[config.mk]
export PLATFORM = asap7
export DESIGN_NAME = multicycle_control_unit
export DESIGN_NICKNAME = d
export VERILOG_FILES = /design/src/rtl/multicycle_control_unit.sv
export SDC_FILE = /design/constraint.sdc
export NUM_CORES = 1
export LEC_CHECK = 0
export BUFFER_PORTS_ARGS = -buffer_cell BUFx2_ASAP7_75t_R
export CORE_ASPECT_RATIO = 1.5
export CORE_UTILIZATION = 40
export CORNER = WC
export CTS_CLUSTER_DIAMETER = 5
export DETAILED_ROUTE_END_ITERATION = 10
export PLACE_DENSITY_LB_ADDON = 0.05
export SETUP_SLACK_MARGIN = 30.0
export SLEW_MARGIN = 20
export SYNTH_ARGS = -nofsm -noshare
export SYNTH_HDL_FRONTEND = slang
export SYNTH_SLANG_ARGS = --single-unit
[constraint.sdc]
# times in ps, capacitances in fF
create_clock -name clk -period 608 [get_ports clk]
set_input_delay 30.4 -clock clk [delete_from_list [all_inputs] [get_ports clk]]
set_output_delay 30.4 -clock clk [all_outputs]
set_load 2 [all_outputs]
[src/rtl/multicycle_control_unit.sv]
// multicycle_control_unit: Moore-style sequencer for a multicycle RV32I-like
// datapath sharing one memory for instructions and data. Memory accesses
// (FETCH/MEMREAD/MEMWRITE) stretch until memReady; a stalled access halts the
// core with a sticky fault after WAIT_TIMEOUT idle cycles.
// Optional macro BRANCH_FULL_EN: adds blt/bge/bltu/bgeu; without it only
// beq/bne are legal and any other branch funct3 halts with fault.
module multicycle_control_unit #(
  parameter int ALU_CTRL_W   = 4,
  parameter int WAIT_TIMEOUT = 15
) (
  input  logic                  clk,
  input  logic                  rst_n,
  input  logic [6:0]            op,
  input  logic [2:0]            funct3,
  input  logic                  funct7b5,
  input  logic                  zero,
  input  logic                  negative,
  input  logic                  carry,
  input  logic                  overflow,
  input  logic                  memReady,
  output logic                  memRead,
  output logic                  memWrite,
  output logic                  irWrite,
  output logic                  pcWrite,
  output logic                  regWrite,
  output logic                  adrSrc,
  output logic [1:0]            resultSrc,
  output logic [1:0]            aluSrcA,
  output logic [1:0]            aluSrcB,
  output logic [2:0]            immSrc,
  output logic [ALU_CTRL_W-1:0] aluControl,
  output logic                  fault,
  output logic [3:0]            state
);

  typedef enum logic [3:0] {
    S_FETCH = 4'd0, S_DECODE = 4'd1, S_MEMADR = 4'd2, S_MEMREAD = 4'd3,
    S_MEMWB = 4'd4, S_MEMWRITE = 4'd5, S_EXECR = 4'd6, S_EXECI = 4'd7,
    S_ALUWB = 4'd8, S_EXECU = 4'd9, S_BRANCH = 4'd10, S_JAL = 4'd11,
    S_JALR = 4'd12, S_HALT = 4'd13
  } state_t;

  localparam logic [6:0] OP_LOAD  = 7'b0000011, OP_STORE = 7'b0100011;
  localparam logic [6:0] OP_R     = 7'b0110011, OP_I     = 7'b0010011;
  localparam logic [6:0] OP_LUI   = 7'b0110111, OP_AUIPC = 7'b0010111;
  localparam logic [6:0] OP_BR    = 7'b1100011, OP_JAL   = 7'b1101111;
  localparam logic [6:0] OP_JALR  = 7'b1100111;

  // ALU source / result / immediate select encodings
  localparam logic [1:0] SRCA_PC = 2'd0, SRCA_OLDPC = 2'd1, SRCA_RS1 = 2'd2, SRCA_ZERO = 2'd3;
  localparam logic [1:0] SRCB_RS2 = 2'd0, SRCB_IMM = 2'd1, SRCB_FOUR = 2'd2;
  localparam logic [1:0] RES_ALUOUT = 2'd0, RES_RDATA = 2'd1, RES_ALU = 2'd2, RES_TARGET = 2'd3;
  localparam logic [2:0] IMM_I = 3'd0, IMM_S = 3'd1, IMM_B = 3'd2, IMM_U = 3'd3, IMM_J = 3'd4;

  localparam logic [ALU_CTRL_W-1:0] ALU_ADD  = ALU_CTRL_W'(0), ALU_SUB  = ALU_CTRL_W'(1);
  localparam logic [ALU_CTRL_W-1:0] ALU_SLL  = ALU_CTRL_W'(2), ALU_SLT  = ALU_CTRL_W'(3);
  localparam logic [ALU_CTRL_W-1:0] ALU_SLTU = ALU_CTRL_W'(4), ALU_XOR  = ALU_CTRL_W'(5);
  localparam logic [ALU_CTRL_W-1:0] ALU_SRL  = ALU_CTRL_W'(6), ALU_SRA  = ALU_CTRL_W'(7);
  localparam logic [ALU_CTRL_W-1:0] ALU_OR   = ALU_CTRL_W'(8), ALU_AND  = ALU_CTRL_W'(9);

  localparam logic [7:0] WAIT_LIMIT = 8'(WAIT_TIMEOUT);

  state_t     state_q, state_d;
  logic [7:0] wait_q, wait_d;
  logic       fault_q, fault_d;
  logic       stall;
  logic       br_legal, br_cond;

  // ALU operation for register and immediate arithmetic; alt selects SUB/SRA
  function automatic logic [ALU_CTRL_W-1:0] alu_decode(input logic [2:0] f3, input logic alt);
    logic [ALU_CTRL_W-1:0] c;
    case (f3)
      3'b000:  c = alt ? ALU_SUB : ALU_ADD;
      3'b001:  c = ALU_SLL;
      3'b010:  c = ALU_SLT;
      3'b011:  c = ALU_SLTU;
      3'b100:  c = ALU_XOR;
      3'b101:  c = alt ? ALU_SRA : ALU_SRL;
      3'b110:  c = ALU_OR;
      default: c = ALU_AND;
    endcase
    return c;
  endfunction

  // Flag condition for every branch type; legality is decided separately so
  // the reduced build simply never lets the unsigned/signed compares through.
  always_comb begin
    case (funct3)
      3'b000:  br_cond = zero;
      3'b001:  br_cond = ~zero;
      3'b100:  br_cond = negative ^ overflow;
      3'b101:  br_cond = ~(negative ^ overflow);
      3'b110:  br_cond = ~carry;
      3'b111:  br_cond = carry;
      default: br_cond = 1'b0;
    endcase
`ifdef BRANCH_FULL_EN
    br_legal = (funct3[2:1] != 2'b01);
`else
    br_legal = (funct3[2:1] == 2'b00);
`endif
  end

  // State, wait counter and sticky fault registers
  always_ff @(posedge clk or negedge rst_n) begin
    if (!rst_n) begin
      state_q <= S_FETCH;
      wait_q  <= 8'd0;
      fault_q <= 1'b0;
    end else begin
      state_q <= state_d;
      wait_q  <= wait_d;
      fault_q <= fault_d;
    end
  end

  // Next-state and strobe decode from state, plus memReady / branch outcome
  always_comb begin
    state_d    = state_q;
    wait_d     = wait_q;
    fault_d    = fault_q;
    stall      = 1'b0;
    memRead    = 1'b0;
    memWrite   = 1'b0;
    irWrite    = 1'b0;
    pcWrite    = 1'b0;
    regWrite   = 1'b0;
    adrSrc     = 1'b0;
    resultSrc  = RES_ALUOUT;
    aluSrcA    = SRCA_PC;
    aluSrcB    = SRCB_RS2;
    immSrc     = IMM_I;
    aluControl = ALU_ADD;
    case (state_q)
      S_FETCH: begin
        memRead = 1'b1;
        if (memReady) begin
          irWrite   = 1'b1;
          pcWrite   = 1'b1;
          aluSrcA   = SRCA_PC;
          aluSrcB   = SRCB_FOUR;
          resultSrc = RES_ALU;
          state_d   = S_DECODE;
        end else begin
          stall = 1'b1;
        end
      end
      S_DECODE: begin
        // precompute the branch/jal target into the target register
        aluSrcA = SRCA_OLDPC;
        aluSrcB = SRCB_IMM;
        immSrc  = (op == OP_JAL) ? IMM_J : IMM_B;
        case (op)
          OP_LOAD, OP_STORE: state_d = S_MEMADR;
          OP_R:              state_d = S_EXECR;
          OP_I:              state_d = S_EXECI;
          OP_LUI, OP_AUIPC:  state_d = S_EXECU;
          OP_BR:             state_d = S_BRANCH;
          OP_JAL:            state_d = S_JAL;
          OP_JALR:           state_d = S_JALR;
          default:           state_d = S_HALT;
        endcase
      end
      S_MEMADR: begin
        aluSrcA = SRCA_RS1;
        aluSrcB = SRCB_IMM;
        immSrc  = op[5] ? IMM_S : IMM_I;
        state_d = op[5] ? S_MEMWRITE : S_MEMREAD;
      end
      S_MEMREAD: begin
        adrSrc  = 1'b1;
        memRead = 1'b1;
        if (memReady) state_d = S_MEMWB;
        else          stall   = 1'b1;
      end
      S_MEMWRITE: begin
        adrSrc   = 1'b1;
        memWrite = 1'b1;
        if (memReady) state_d = S_FETCH;
        else          stall   = 1'b1;
      end
      S_MEMWB: begin
        resultSrc = RES_RDATA;
        regWrite  = 1'b1;
        state_d   = S_FETCH;
      end
      S_EXECR: begin
        aluSrcA    = SRCA_RS1;
        aluSrcB    = SRCB_RS2;
        aluControl = alu_decode(funct3, funct7b5);
        state_d    = S_ALUWB;
      end
      S_EXECI: begin
        // instr[30] is immediate data except for the shift-right pair
        aluSrcA    = SRCA_RS1;
        aluSrcB    = SRCB_IMM;
        immSrc     = IMM_I;
        aluControl = alu_decode(funct3, funct7b5 & (funct3 == 3'b101));
        state_d    = S_ALUWB;
      end
      S_EXECU: begin
        // op[5] distinguishes LUI (0 + imm) from AUIPC (oldPC + imm)
        aluSrcA = op[5] ? SRCA_ZERO : SRCA_OLDPC;
        aluSrcB = SRCB_IMM;
        immSrc  = IMM_U;
        state_d = S_ALUWB;
      end
      S_ALUWB: begin
        resultSrc = RES_ALUOUT;
        regWrite  = 1'b1;
        state_d   = S_FETCH;
      end
      S_BRANCH: begin
        aluSrcA    = SRCA_RS1;
        aluSrcB    = SRCB_RS2;
        aluControl = ALU_SUB;
        resultSrc  = RES_TARGET;
        pcWrite    = br_legal & br_cond;
        state_d    = br_legal ? S_FETCH : S_HALT;
      end
      S_JAL: begin
        // PC takes the DECODE target while the ALU forms the link oldPC+4
        pcWrite   = 1'b1;
        resultSrc = RES_TARGET;
        aluSrcA   = SRCA_OLDPC;
        aluSrcB   = SRCB_FOUR;
        state_d   = S_ALUWB;
      end
      S_JALR: begin
        // rs1+imm goes to the PC through the ALU path; the PC input clears bit 0
        pcWrite   = 1'b1;
        resultSrc = RES_ALU;
        aluSrcA   = SRCA_RS1;
        aluSrcB   = SRCB_IMM;
        immSrc    = IMM_I;
        state_d   = S_ALUWB;
      end
      S_HALT: state_d = S_HALT;
      default: state_d = S_HALT;
    endcase

    // wait counter: counts idle memory cycles, cleared on every state change
    if (stall) begin
      wait_d = wait_q + 8'd1;
      if (wait_d == WAIT_LIMIT) state_d = S_HALT;
    end
    if (state_d != state_q) wait_d = 8'd0;
    if (state_d == S_HALT) fault_d = 1'b1;

    // reset asynchronously silences every strobe and select
    if (!rst_n) begin
      memRead    = 1'b0;
      memWrite   = 1'b0;
      irWrite    = 1'b0;
      pcWrite    = 1'b0;
      regWrite   = 1'b0;
      adrSrc     = 1'b0;
      resultSrc  = 2'd0;
      aluSrcA    = 2'd0;
      aluSrcB    = 2'd0;
      immSrc     = 3'd0;
      aluControl = '0;
    end
  end

  assign fault = fault_q;
  assign state = state_q;

endmodule

## Word-level counts from Yosys, hierarchy flattened

Cells that the tools add are included.

| word-level totals | value |
|---|---|
| bits in registers | 13 |
| bits in latches | 0 |
| RAM bits | 0 |
| memory bits (read-only) | 0 |
| bits of input ports | 18 |
| output and inout port bits | 24 |
| word-level logic and storage cells | 104 |
| memories kept | 0 |

| cells by class | value |
|---|---|
| $add $sub $neg | 1 |
| multipliers | 0 |
| divide/modulo/power cells | 0 |
| order comparisons | 0 |
| equality and inequality tests | 31 |
| shift operators | 0 |
| multiplexer cells | 47 |
| bitwise logic cells | 6 |
| reduce and logical (&&, ||, !) cells | 16 |

Operator list:

| kind | number |
|---|---|
| $pmux W4 S7 | 3 |
| $pmux W4 S8 | 1 |
| $mux W4 | 7 |
| $eq A4 B4 Y1 const B | 6 |
| $eq A7 B6 Y1 const B | 3 |
| $eq A7 B7 Y1 const B | 3 |
| $mux W1 | 19 |
| $eq A4 B3 Y1 const B | 4 |
| $mux W8 | 2 |
| $reduce_or A2 Y1 | 8 |
| $reduce_or A5 Y1 | 3 |
| $eq A7 B5 Y1 const B | 2 |
| $eq A3 B3 Y1 const B | 4 |
| $pmux W2 S3 | 2 |
| $pmux W4 S3 | 1 |
| $mux W2 | 5 |
| $mux W3 | 3 |
| $pmux W3 S3 | 1 |
| $add A8 B1 Y8 const B | 1 |
| $eq A4 B2 Y1 const B | 2 |
| $eq A8 B4 Y1 const B | 1 |
| $pmux W2 S4 | 1 |
| $eq A7 B2 Y1 const B | 1 |
| $eq A3 B2 Y1 const B | 2 |
| other kinds (13) | 16 |

## Logic depth before layout (Yosys ltp)

Gate-level depths: netlist of run 1.

| logic depth | value |
|---|---|
| word-level depth | 8 |
| depth in mapped cells | 9 |
| depth with buffers taken out | 7 |

## Worst setup path before layout of run 1

OpenSTA, ideal clock, no wires.

| timing path | value |
|---|---|
| path kind | reg-to-reg |
| from | reg wait_q[1] |
| to | reg wait_q[0] |
| setup time | 36.2 ps |
| data arrival time | 496.6 ps |
| data required time | 571.8 ps |
| slack | 75.2 ps |
| cell stages (with the launch flop) | 9 |
| path buffers | 1 |
| clock period less this slack | 532.8 ps |
| path through | DFFASRHQNx1 -> OR4x1 -> OR4x1 -> AO221x2 -> NAND2x2 -> AO21x2 -> BUFx6f -> XNOR2x1 -> AND4x2 |

| between the ends | value |
|---|---|
| cells in the longest elaborated chain, start to end | 6 |
| elaborated cells on any way between the ends | 7 |
| classes of those cells | 1 x add/sub; 2 x eq/ne; 3 x mux; 1 x reduce/logical |

Ends and longest elaborated chain:

| what | line | text |
|---|---|---|
| start, declared | 64 | `logic [7:0] wait_q, wait_d;` |
| start signal, assigned | 112 | `wait_q <= wait_d;` |
| $add A8 B1 Y8 * | 244 | `wait_d = wait_q + 8'd1;` |
| $eq A8 B4 Y1 * | 245 | `if (wait_d == WAIT_LIMIT) state_d = S_HALT;` |
| $mux W4 * | 245 |  |
| $mux W4 * | 243 | `if (stall) begin` |
| named net state_d[0] | 63 | `state_t state_q, state_d;` |
| $ne A4 B4 Y1 * | 247 | `if (state_d != state_q) wait_d = 8'd0;` |
| $mux W8 or $reduce_bool A2 Y1 (tied branches) | n/a |  |

The timed path passes the listed nets; every way through them passes the cells marked *.
A chain may end at the register's enable or synchronous reset.

## Worst setup path after layout of run 1

| timing path | value |
|---|---|
| from | reg wait_q[0] |
| to | reg wait_q[6] |

| between the ends | value |
|---|---|
| cells in the longest elaborated chain, start to end | 6 |
| elaborated cells on any way between the ends | 8 |
| classes of those cells | 1 x add/sub; 2 x eq/ne; 4 x mux; 1 x reduce/logical |

Ends and longest elaborated chain:

| what | line |
|---|---|
| $add A8 B1 Y8 * | 244 |
| $eq A8 B4 Y1 | 245 |
| $mux W4 | 245 |
| $mux W4 | 243 |
| $ne A4 B4 Y1 | 247 |
| $mux W8 or $reduce_bool A2 Y1 (tied branches) | n/a |

Every way passes the cells marked *; elsewhere a longest branch is shown, timed or not. The select of a mux whose other input is x is not followed.

==> impl_metrics.csv, run 1 <==
group,metric,value,unit
cells_and_area,n_fill_cell,323,
detailed_routing,firstDrtPassIters,2,
critical_path,critPathLaunch,"wait_q[0]",
clocking,clk_pin_slew,37,ps
clocking,clkLatencyLatePin,62,ps
critical_path,start_kind,"flop",
global_route,grt_pass1_vias,2018,
critical_path,path_cells,"OR4x1, OR4x1, AO221x2, NAND2x2, AO21x2, XNOR2x1, AND4x2",
die,initial_utilization,40.9,%
detailed_routing,wl_m2,167,µm
sta,drv_slew,0,
power_and_ir_drop,p_leak,0.361,µW
yosys,ys_warn_count,1,
critical_path,rr_endpoint,"wait_q[6]",
sta,finClkSkew,4.44,ps
yosys,synth.distinct_cells,32,
sta,setup_tns,0,ps
sta,finalHoldViolCount,0,
detailed_routing,drt_iter0_drc,17,
die,core,53.4,µm²
place,dp.cells,297,
cells_and_area,final_layout_size_suffix_gt1_share,43.6,%
cells_and_area,register_area,4.93,µm²
critical_path,r2r_setup_slack,61,ps
critical_path,cp.required,642,ps
clocking,cts-resized-gates,0,
sta,finalCritPeriodShare,89.9,%
critical_path,crit_family,"simple AND/OR/NAND/NOR gates",
place,gp_congestion,0.538,
detailed_routing,ant_nets,0,
critical_path,path_depth,7,
yosys,ys_ff_latch,13,
global_route,track_usage,7.40,%
global_route,grt_overflow,0,
sta,tightestPinTransition,161,ps
detailed_routing,drc_errors,0,
power_and_ir_drop,power_density,1310,nW/µm²
detailed_routing,avgViaCountPerCell,6.41,
critical_path,end_kind,"flop",
place,hpwlAfterDp,411,µm
yosys,yosysSeqAreaShare,22.6,%
yosys,synthCells,190,
job,max_cap_viol_count,0,
cells_and_area,final_nets,255,
die,die_y,11.0,µm
yosys,async_flop_share,100,%
critical_path,path_max_fanout,8,
sta,setup_viol,0,
power_and_ir_drop,ir_drop,0.387,mV
sta,fmax,1.83,GHz
cells_and_area,multi_input_area,14.8,µm²
detailed_routing,wl,515,µm
critical_path,crit_type,"flop to flop",
die,dieArea,88.7,µm²
clocking,clock_sinks,13,
clocking,cts_root_buf,"BUFx2",
critical_path,endpoint,"wait_q[6]",
clocking,htree_levels,1,
critical_path,worst_r2r_path_depth,7,
clocking,numCtsBuffers,3,
sta,rsz0062_at_grt,"no",
die,die_w,8.03,µm
worst_hold_path,hp-class,"input pin to async pin",
detailed_routing,vias,1937,
sta,fin_crit,547,ps
place,portBuffers,38,
detailed_routing,m3WireLength,284,µm
cells_and_area,syn_to_final_growth,22.8,%
detailed_routing,route.m4.wl,41,µm
status,status,"finished clean",
cells_and_area,antenna_cells,0,
detailed_routing,wl_per_cell,1.71,µm
die,io_pins,42,
cells_and_area,final_cells,302,
yosys,syn_area,21.8,µm²
critical_path,cp.arrival,581,ps
yosys,postSynthAreaPerCell,0.115,µm²
critical_path,slowest_stage,"DFFASRHQNx1",
sta,max_slew_margin,49.7,%
critical_path,max_stage_delay,117,ps
critical_path,critPathBufInv,0,
critical_path,r2r_start,"wait_q[0]",
yosys,synthFlopType,"DFFASRHQNx1",
global_route,grt_pass1_wl,863,µm
die,rows,33,
clocking,clock_path_buffers,2,
cells_and_area,final_common_cell,"BUFx2",
global_route,grt_max_degree,29,
cells_and_area,final_cell_mix,"BUFx2, AND3x1, INVx1, AO21x1, AND2x2",
clocking,cts_tree,"done",
critical_path,path_common_cell,"OR4x1",
==> sequential cells by signal, indices dropped and copies added, names as in the netlist <==
register  count
state         4
wait_q        8
fault         1
==> Yosys cell counts, drive strengths merged, types with 2 or more instances <==
cell	count	area [µm²]
XNOR2	2	0.335
OR5	4	0.467
OA21	13	1.33
AND4	16	1.69
AND2	14	1.22
OR2	2	0.175
AND5	3	0.350
NAND2	11	1.02
OR4	6	0.612
INV	16	0.744
AO221	3	0.452
OAI21	6	0.700
NOR2	6	0.525
OA211	4	0.467
BUF	17	1.31
DFFASRHQN	13	4.93
AO32	2	0.233
AND3	16	1.40
OR3	8	0.700
XOR2	8	1.28
AO21	16	1.41
==> cells by family (layout without fill, tap and decap cells) <==
family	count (synthesis)	in the layout	share of synthesized area (%)
AOI/OAI and AO/OA	46	46	22.4
xor gates and xnor gates	10	10	7.41
adders and majority gates	1	1	0.601
buffers and inverters	33	67	9.42
DFF	13	13	22.6
other	1	13	0.200
and+or+nand+nor	86	86	37.4
==> per-layer routing <==
metal  global-route usage [%]  share of wire (%)
M2                       13.3                 32
M3                       17.5                 55
M4                       1.97                8.0
M5                       2.93                4.1
M6                          0                  0
M7                          0                  0
==> power breakdown <==
group,internal (µW),switching [µW]
sequential,12.5,0
combinational,2.72,3.77
clock,9.31,6.45
==> through the flow <==
step	util (%)	hold slack, ps	setup slack, ps	area, µm²	total power [µW]
finish	50.2	6.37	61.2	26.8	35.1
global route	50.2	11.5	49.2	26.8	36.4
CTS	50.2	9.00	63.1	26.8	35.4
detailed placement	49.3	65.1	65.1	26.3	19.7
global placement	49.3	64.0	69.0	26.3	19.5
floorplan	-	2.15	75.2	22.4	16.6
==> how the worst min path moves through the flow <==
stage	startpoint	cells past startpoint	endpoint	slack, ps
5_1_grt	rst_n	2	state[1]	11
6_report	rst_n	2	state[0]	6
3_5_place_dp	rst_n	1	fault	65
4_1_cts	rst_n	2	state[1]	9
2_1_floorplan	rst_n	0	fault	2
3_3_place_gp	rst_n	1	fault	64
==> layout make-up <==
type / count / area share [%]
Timing Repair Buffer: 47 / 12.8
Sequential cell: 13 / 18.4
Tie cell: 13 / 2.12
Multi-Input combinational cell: 143 / 55.2
Clock buffer: 4 / 1.58
Tap cell: 66 / 7.18
Inverter: 16 / 2.77
==> repair_timing <==
action / 4_1_cts / 5_1_grt
setup buffers: 0 / 0
hold buffers: 1 / 0
endpoints found under the hold margin: 13 / 0
endpoints found under the setup margin: 0 / 0
(Power assumes the default switching activity.)
==> inputs of run 2 (changes only) <==
- REMOVE_ABC_BUFFERS: unset -> 1
==> run 2 against run 1 <==
  * Maximum frequency grew 0.72%
  * Flip-flop and latch count is the same
  * Worst setup slack gained 3.9 ps
  * Worst hold slack gained 4.4 ps
  * Final area shrank 0.76%
  * Non-clock buffer count shrank 1
  * Final cell count shrank 0.33%
  * First-iteration DRC count shrank 5.9%
  * Register-to-register slack gained 4 ps
  * Critical endpoint unchanged
==> impl_metrics.csv, run 2 (synthesis results as in run 1) <==
group,metric,value,unit
sta,finalHoldViolCount,0,
clocking,clk_pin_slew,36,ps
detailed_routing,ant_nets,0,
critical_path,start_kind,"flop",
job,max_cap_viol_count,0,
cells_and_area,n_fill_cell,333,
die,io_pins,42,
critical_path,path_cells,"OR4x1, OR4x1, AO221x2, NAND2x2, AO21x2, XNOR2x1, AND4x2",
worst_hold_path,hp-class,"input pin to async pin",
critical_path,crit_type,"flop to flop",
place,hpwlAfterDp,405,µm
die,dieArea,88.7,µm²
global_route,grt_pass1_wl,851,µm
critical_path,path_max_fanout,8,
detailed_routing,vias,1964,
detailed_routing,firstDrtPassIters,2,
die,initial_utilization,40.9,%
clocking,hold_buffers,1,
clocking,htree_levels,1,
clocking,post-cts-setup-buffers,0,
sta,timing.hold.ws,10.8,ps
global_route,grt_pass1_vias,1953,
clocking,cts_root_buf,"BUFx2",
global_route,track_usage,7.28,%
detailed_routing,wl_per_cell,1.72,µm
clocking,clkLatencyLatePin,61,ps
critical_path,path_common_cell,"OR4x1",
power_and_ir_drop,p_leak,0.355,µW
power_and_ir_drop,total_power,31.0,µW
detailed_routing,avgViaCountPerCell,6.52,
critical_path,cp.required,645,ps
cells_and_area,final_common_cell,"BUFx2",
critical_path,r2r_start,"wait_q[0]",
cells_and_area,largest-register,"wait_q",
power_and_ir_drop,ir_drop,0.317,mV
sta,rsz0062_at_grt,"no",
power_and_ir_drop,power_density,1160,nW/µm²
clocking,clock_sinks,13,
die,die_w,8.03,µm
clocking,numCtsBuffers,3,
die,rows,33,
critical_path,r2r_setup_slack,65,ps
sta,setup_viol,0,
place,gp_congestion,0.537,
clocking,cts-resized-gates,0,
critical_path,rr_endpoint,"wait_q[6]",
detailed_routing,drc_errors,0,
cells_and_area,largest_reg_flops,8,
cells_and_area,syn_to_final_growth,21.9,%
sta,setup_tns,0,ps
sta,tightestPinTransition,166,ps
sta,max_slew_margin,48.2,%
detailed_routing,wl,517,µm
sta,fmax,1.84,GHz
cells_and_area,final_nets,254,
clocking,clock_path_buffers,2,
cells_and_area,final_layout_size_suffix_gt1_share,43.4,%
critical_path,max_stage_delay,118,ps
cells_and_area,final_cell_mix,"BUFx2, AND3x1, INVx1, AO21x1, AND2x2",
cells_and_area,antenna_cells,0,
detailed_routing,drt_iter0_drc,16,
critical_path,cp.arrival,580,ps
die,die_y,11.0,µm
critical_path,worst_r2r_path_depth,7,
global_route,grt_overflow,0,
sta,drv_slew,0,
global_route,grt_max_degree,29,
sta,finClkSkew,5.09,ps
die,core,53.4,µm²
sta,finalCritPeriodShare,89.3,%
status,status,"finished clean",
clocking,cts_tree,"done",
place,portBuffers,38,
critical_path,end_kind,"flop",
cells_and_area,final_core_util,49.8,%
sta,fin_crit,543,ps
critical_path,slowest_stage,"DFFASRHQNx1",
run 2: where the power goes:
| part | switching [µW] | total [µW] | internal [µW] |
|---|---|---|---|
| registers | 0 | 12.6 | 12.5 |
| clock network | 6.35 | 11.5 | 5.19 |
| logic | 3.82 | 6.86 | 2.71 |
run 2: worst max path at each step:
stage	start	to	slack [ps]	cells past startpoint
6_report	wait_q[0]	wait_q[6]	65	7
3_3_place_gp	wait_q[0]	wait_q[2]	71	7
2_1_floorplan	state[1]	wait_q[7]	-22	7
3_5_place_dp	wait_q[0]	wait_q[2]	66	7
4_1_cts	wait_q[0]	wait_q[2]	66	7
5_1_grt	wait_q[0]	wait_q[6]	52	7
run 2: per-layer routing:
layer	vias up	wire length, µm	part of all wire, %	GRT usage, %
M1	762	-	-	-
M2	1094	167	32	12.7
M3	84	298	58	17.9
M4	24	28	5.4	1.51
M5	0	22	4.3	2.88
M6	0	0	0	0
M7	-	0	0	0
run 2: through the flow:
step,worst slack [ps],cells,area (µm²)
after global placement,70.7,296,26.2
after detailed placement,66.4,296,26.2
after CTS,66.1,301,26.6
final,65.1,301,26.6
after floorplan,-21.6,185,21.0
after global routing,52.5,301,26.6
run 2: area by class of cell:
| cell class | instances | area [µm²] | share of cell area (%) |
|---|---|---|---|
| clock buffers | 4 | 0.292 | 1.10 |
| inverters | 16 | 0.744 | 2.79 |
| multi-input cells | 143 | 14.8 | 55.6 |
| flip-flops and latches | 13 | 4.93 | 18.5 |
| well taps | 66 | 1.92 | 7.23 |
| tie cells | 13 | 0.569 | 2.14 |
| repair buffers | 46 | 3.35 | 12.6 |
run 2: worst max-delay path, delay by kind of cell (launching register included):
family,cells,cell delay (ps)
flops,1,118
xor+xnor,1,52
compound gates,2,106
simple gates,4,241
==> inputs of run 3 (changes only) <==
- CTS_BUF_LIST: unset -> BUFx8_ASAP7_75t_R
- PLACE_DENSITY_LB_ADDON: 0.05 -> unset
==> run 3 against run 2 <==
  * Combinational power fell by 1%
  * Clock power increased by 77%
  * Final cell count stayed put
  * Maximum frequency shrank 0.12%
  * Die area did not move
  * Critical endpoint is now wait_q[2]
==> impl_metrics.csv, run 3 (synthesis results as in run 1) <==
group,metric,value,unit
sta,drv_slew,0,
cells_and_area,n_fill_cell,340,
worst_hold_path,hp-class,"input pin to async pin",
detailed_routing,drt_iter0_drc,56,
cells_and_area,syn_to_final_growth,23.4,%
power_and_ir_drop,p_clk_share,51.2,%
critical_path,cp.required,640,ps
detailed_routing,drc_errors,0,
critical_path,end_kind,"flop",
power_and_ir_drop,power_switching,10.7,µW
place,gp_congestion,0.510,
detailed_routing,wl_per_cell,1.66,µm
clocking,clock_path_buffers,2,
detailed_routing,vias,1918,
critical_path,critPathLaunch,"wait_q[2]",
die,core,53.4,µm²
power_and_ir_drop,ir_drop,0.539,mV
critical_path,crit_family,"simple AND/OR/NAND/NOR gates",
detailed_routing,wl,499,µm
critical_path,slowest_stage,"DFFASRHQNx1",
cells_and_area,final_nets,254,
global_route,track_usage,6.96,%
sta,max_slew_margin,50.1,%
critical_path,max_stage_delay,111,ps
die,die_y,11.0,µm
sta,tightestPinTransition,160,ps
power_and_ir_drop,switching_share,26.9,%
critical_path,path_depth,7,
status,status,"finished clean",
cells_and_area,final_layout_size_suffix_gt1_share,43.4,%
power_and_ir_drop,p_seq_share,31.8,%
sta,finClkSkew,2.58,ps
cells_and_area,final_common_cell,"BUFx2",
cells_and_area,antenna_cells,0,
cells_and_area,final_cell_mix,"BUFx2, AND3x1, INVx1, AO21x1, AND2x2",
sta,finalHoldViolCount,0,
critical_path,crit_type,"flop to flop",
cells_and_area,register_area,4.93,µm²
critical_path,endpoint,"wait_q[2]",
global_route,grt_pass1_wl,802,µm
critical_path,r2r_start,"wait_q[2]",
place,hpwlAfterDp,392,µm
critical_path,critPathBufInv,0,
die,io_pins,42,
critical_path,cp.arrival,575,ps
place,portBuffers,38,
sta,rsz0062_at_grt,"no",
critical_path,start_kind,"flop",
die,initial_utilization,40.9,%
clocking,post-cts-setup-buffers,0,
critical_path,path_max_fanout,8,
power_and_ir_drop,p_int,28.8,µW
cells_and_area,largest-register,"wait_q",
global_route,grt_max_degree,29,
clocking,clock_sinks,13,
sta,setup_viol,0,
detailed_routing,avgViaCountPerCell,6.37,
job,max_cap_viol_count,0,
critical_path,worst_r2r_path_depth,7,
sta,fin_crit,544,ps
detailed_routing,firstDrtPassIters,2,
power_and_ir_drop,p_comb_share,17.0,%
clocking,htree_levels,1,
power_and_ir_drop,p_leak,0.364,µW
clocking,cts_tree,"done",
die,rows,33,
die,dieArea,88.7,µm²
clocking,clkLatencyLatePin,61,ps
critical_path,rr_endpoint,"wait_q[2]",
clocking,cts_root_buf,"BUFx8",
critical_path,path_common_cell,"OR4x1",
clocking,numCtsBuffers,3,
die,die_w,8.03,µm
global_route,grt_overflow,0,
sta,finalCritPeriodShare,89.4,%
sta,fmax,1.84,GHz
power_and_ir_drop,total_power,39.9,µW
power_and_ir_drop,power_density,1480,nW/µm²
clocking,clk_pin_slew,19,ps
critical_path,path_cells,"OR4x1, OR4x1, AO221x2, NAND2x2, AO21x2, XNOR2x1, AND4x2",
global_route,grt_pass1_vias,1881,
cells_and_area,multi_input_area,14.8,µm²
critical_path,r2r_setup_slack,64,ps
detailed_routing,ant_nets,0,
cells_and_area,largest_reg_flops,8,
sta,timing.hold.ws,16.1,ps
run 3: worst min path at each step:
stage                     startpoint        end  slack (ps)
after detailed placement       rst_n  wait_q[5]          64
after global routing           rst_n  wait_q[6]          23
final                          rst_n  wait_q[6]          16
after CTS                      rst_n  wait_q[5]          18
after floorplan                rst_n      fault           2
after global placement         rst_n  wait_q[6]          66
run 3: layout make-up:
type                       count  share of cell area (%)
sequential                    13                    18.3
clock inverter                 1                   0.217
inverter                      16                    2.76
timing repair buffer          46                    12.6
tie                           13                    2.11
clock buffer                   3                    1.95
tap                           66                    7.15
multi-input combinational    143                    55.0
run 3: power groups by stage:
stage	sequential [µW]	clock, µW	combinational, µW
after global routing	12.7	21.4	7.22
after global placement	13.0	0	6.70
after floorplan	13.0	0	3.38
final	12.7	20.4	6.78
after CTS	12.7	20.7	6.80
after detailed placement	13.0	0	6.71
run 3: timing repair:
item	4_1_cts	5_1_grt
hold buffers	1	0
endpoints found under the hold margin	13	0
endpoints found under the setup margin	0	0
gates resized for setup	0	0
run 3: layer usage:
metal	global-route usage (%)	share of wire, %	wire, µm	vias to the layer above
M7	0	0	0	-
M6	0	0	0	0
M5	2.50	4.4	22	0
M4	1.42	5.6	28	27
M3	17.6	59	292	80
M2	11.8	31	157	1048
M1	-	-	-	763
run 3: metrics by stage:
step           cell area, µm²  setup slack, ps  setup TNS [ps]  instances  utilization (%)
5_1_grt                  26.9             52.2               0        301             50.4
4_1_cts                  26.9             65.8               0        301             50.4
2_1_floorplan            21.0            -21.6           -75.9        185                -
6_report                 26.9             64.4               0        301             50.4
3_3_place_gp             26.3             66.5               0        296             49.2
3_5_place_dp             26.3             65.0               0        296             49.2
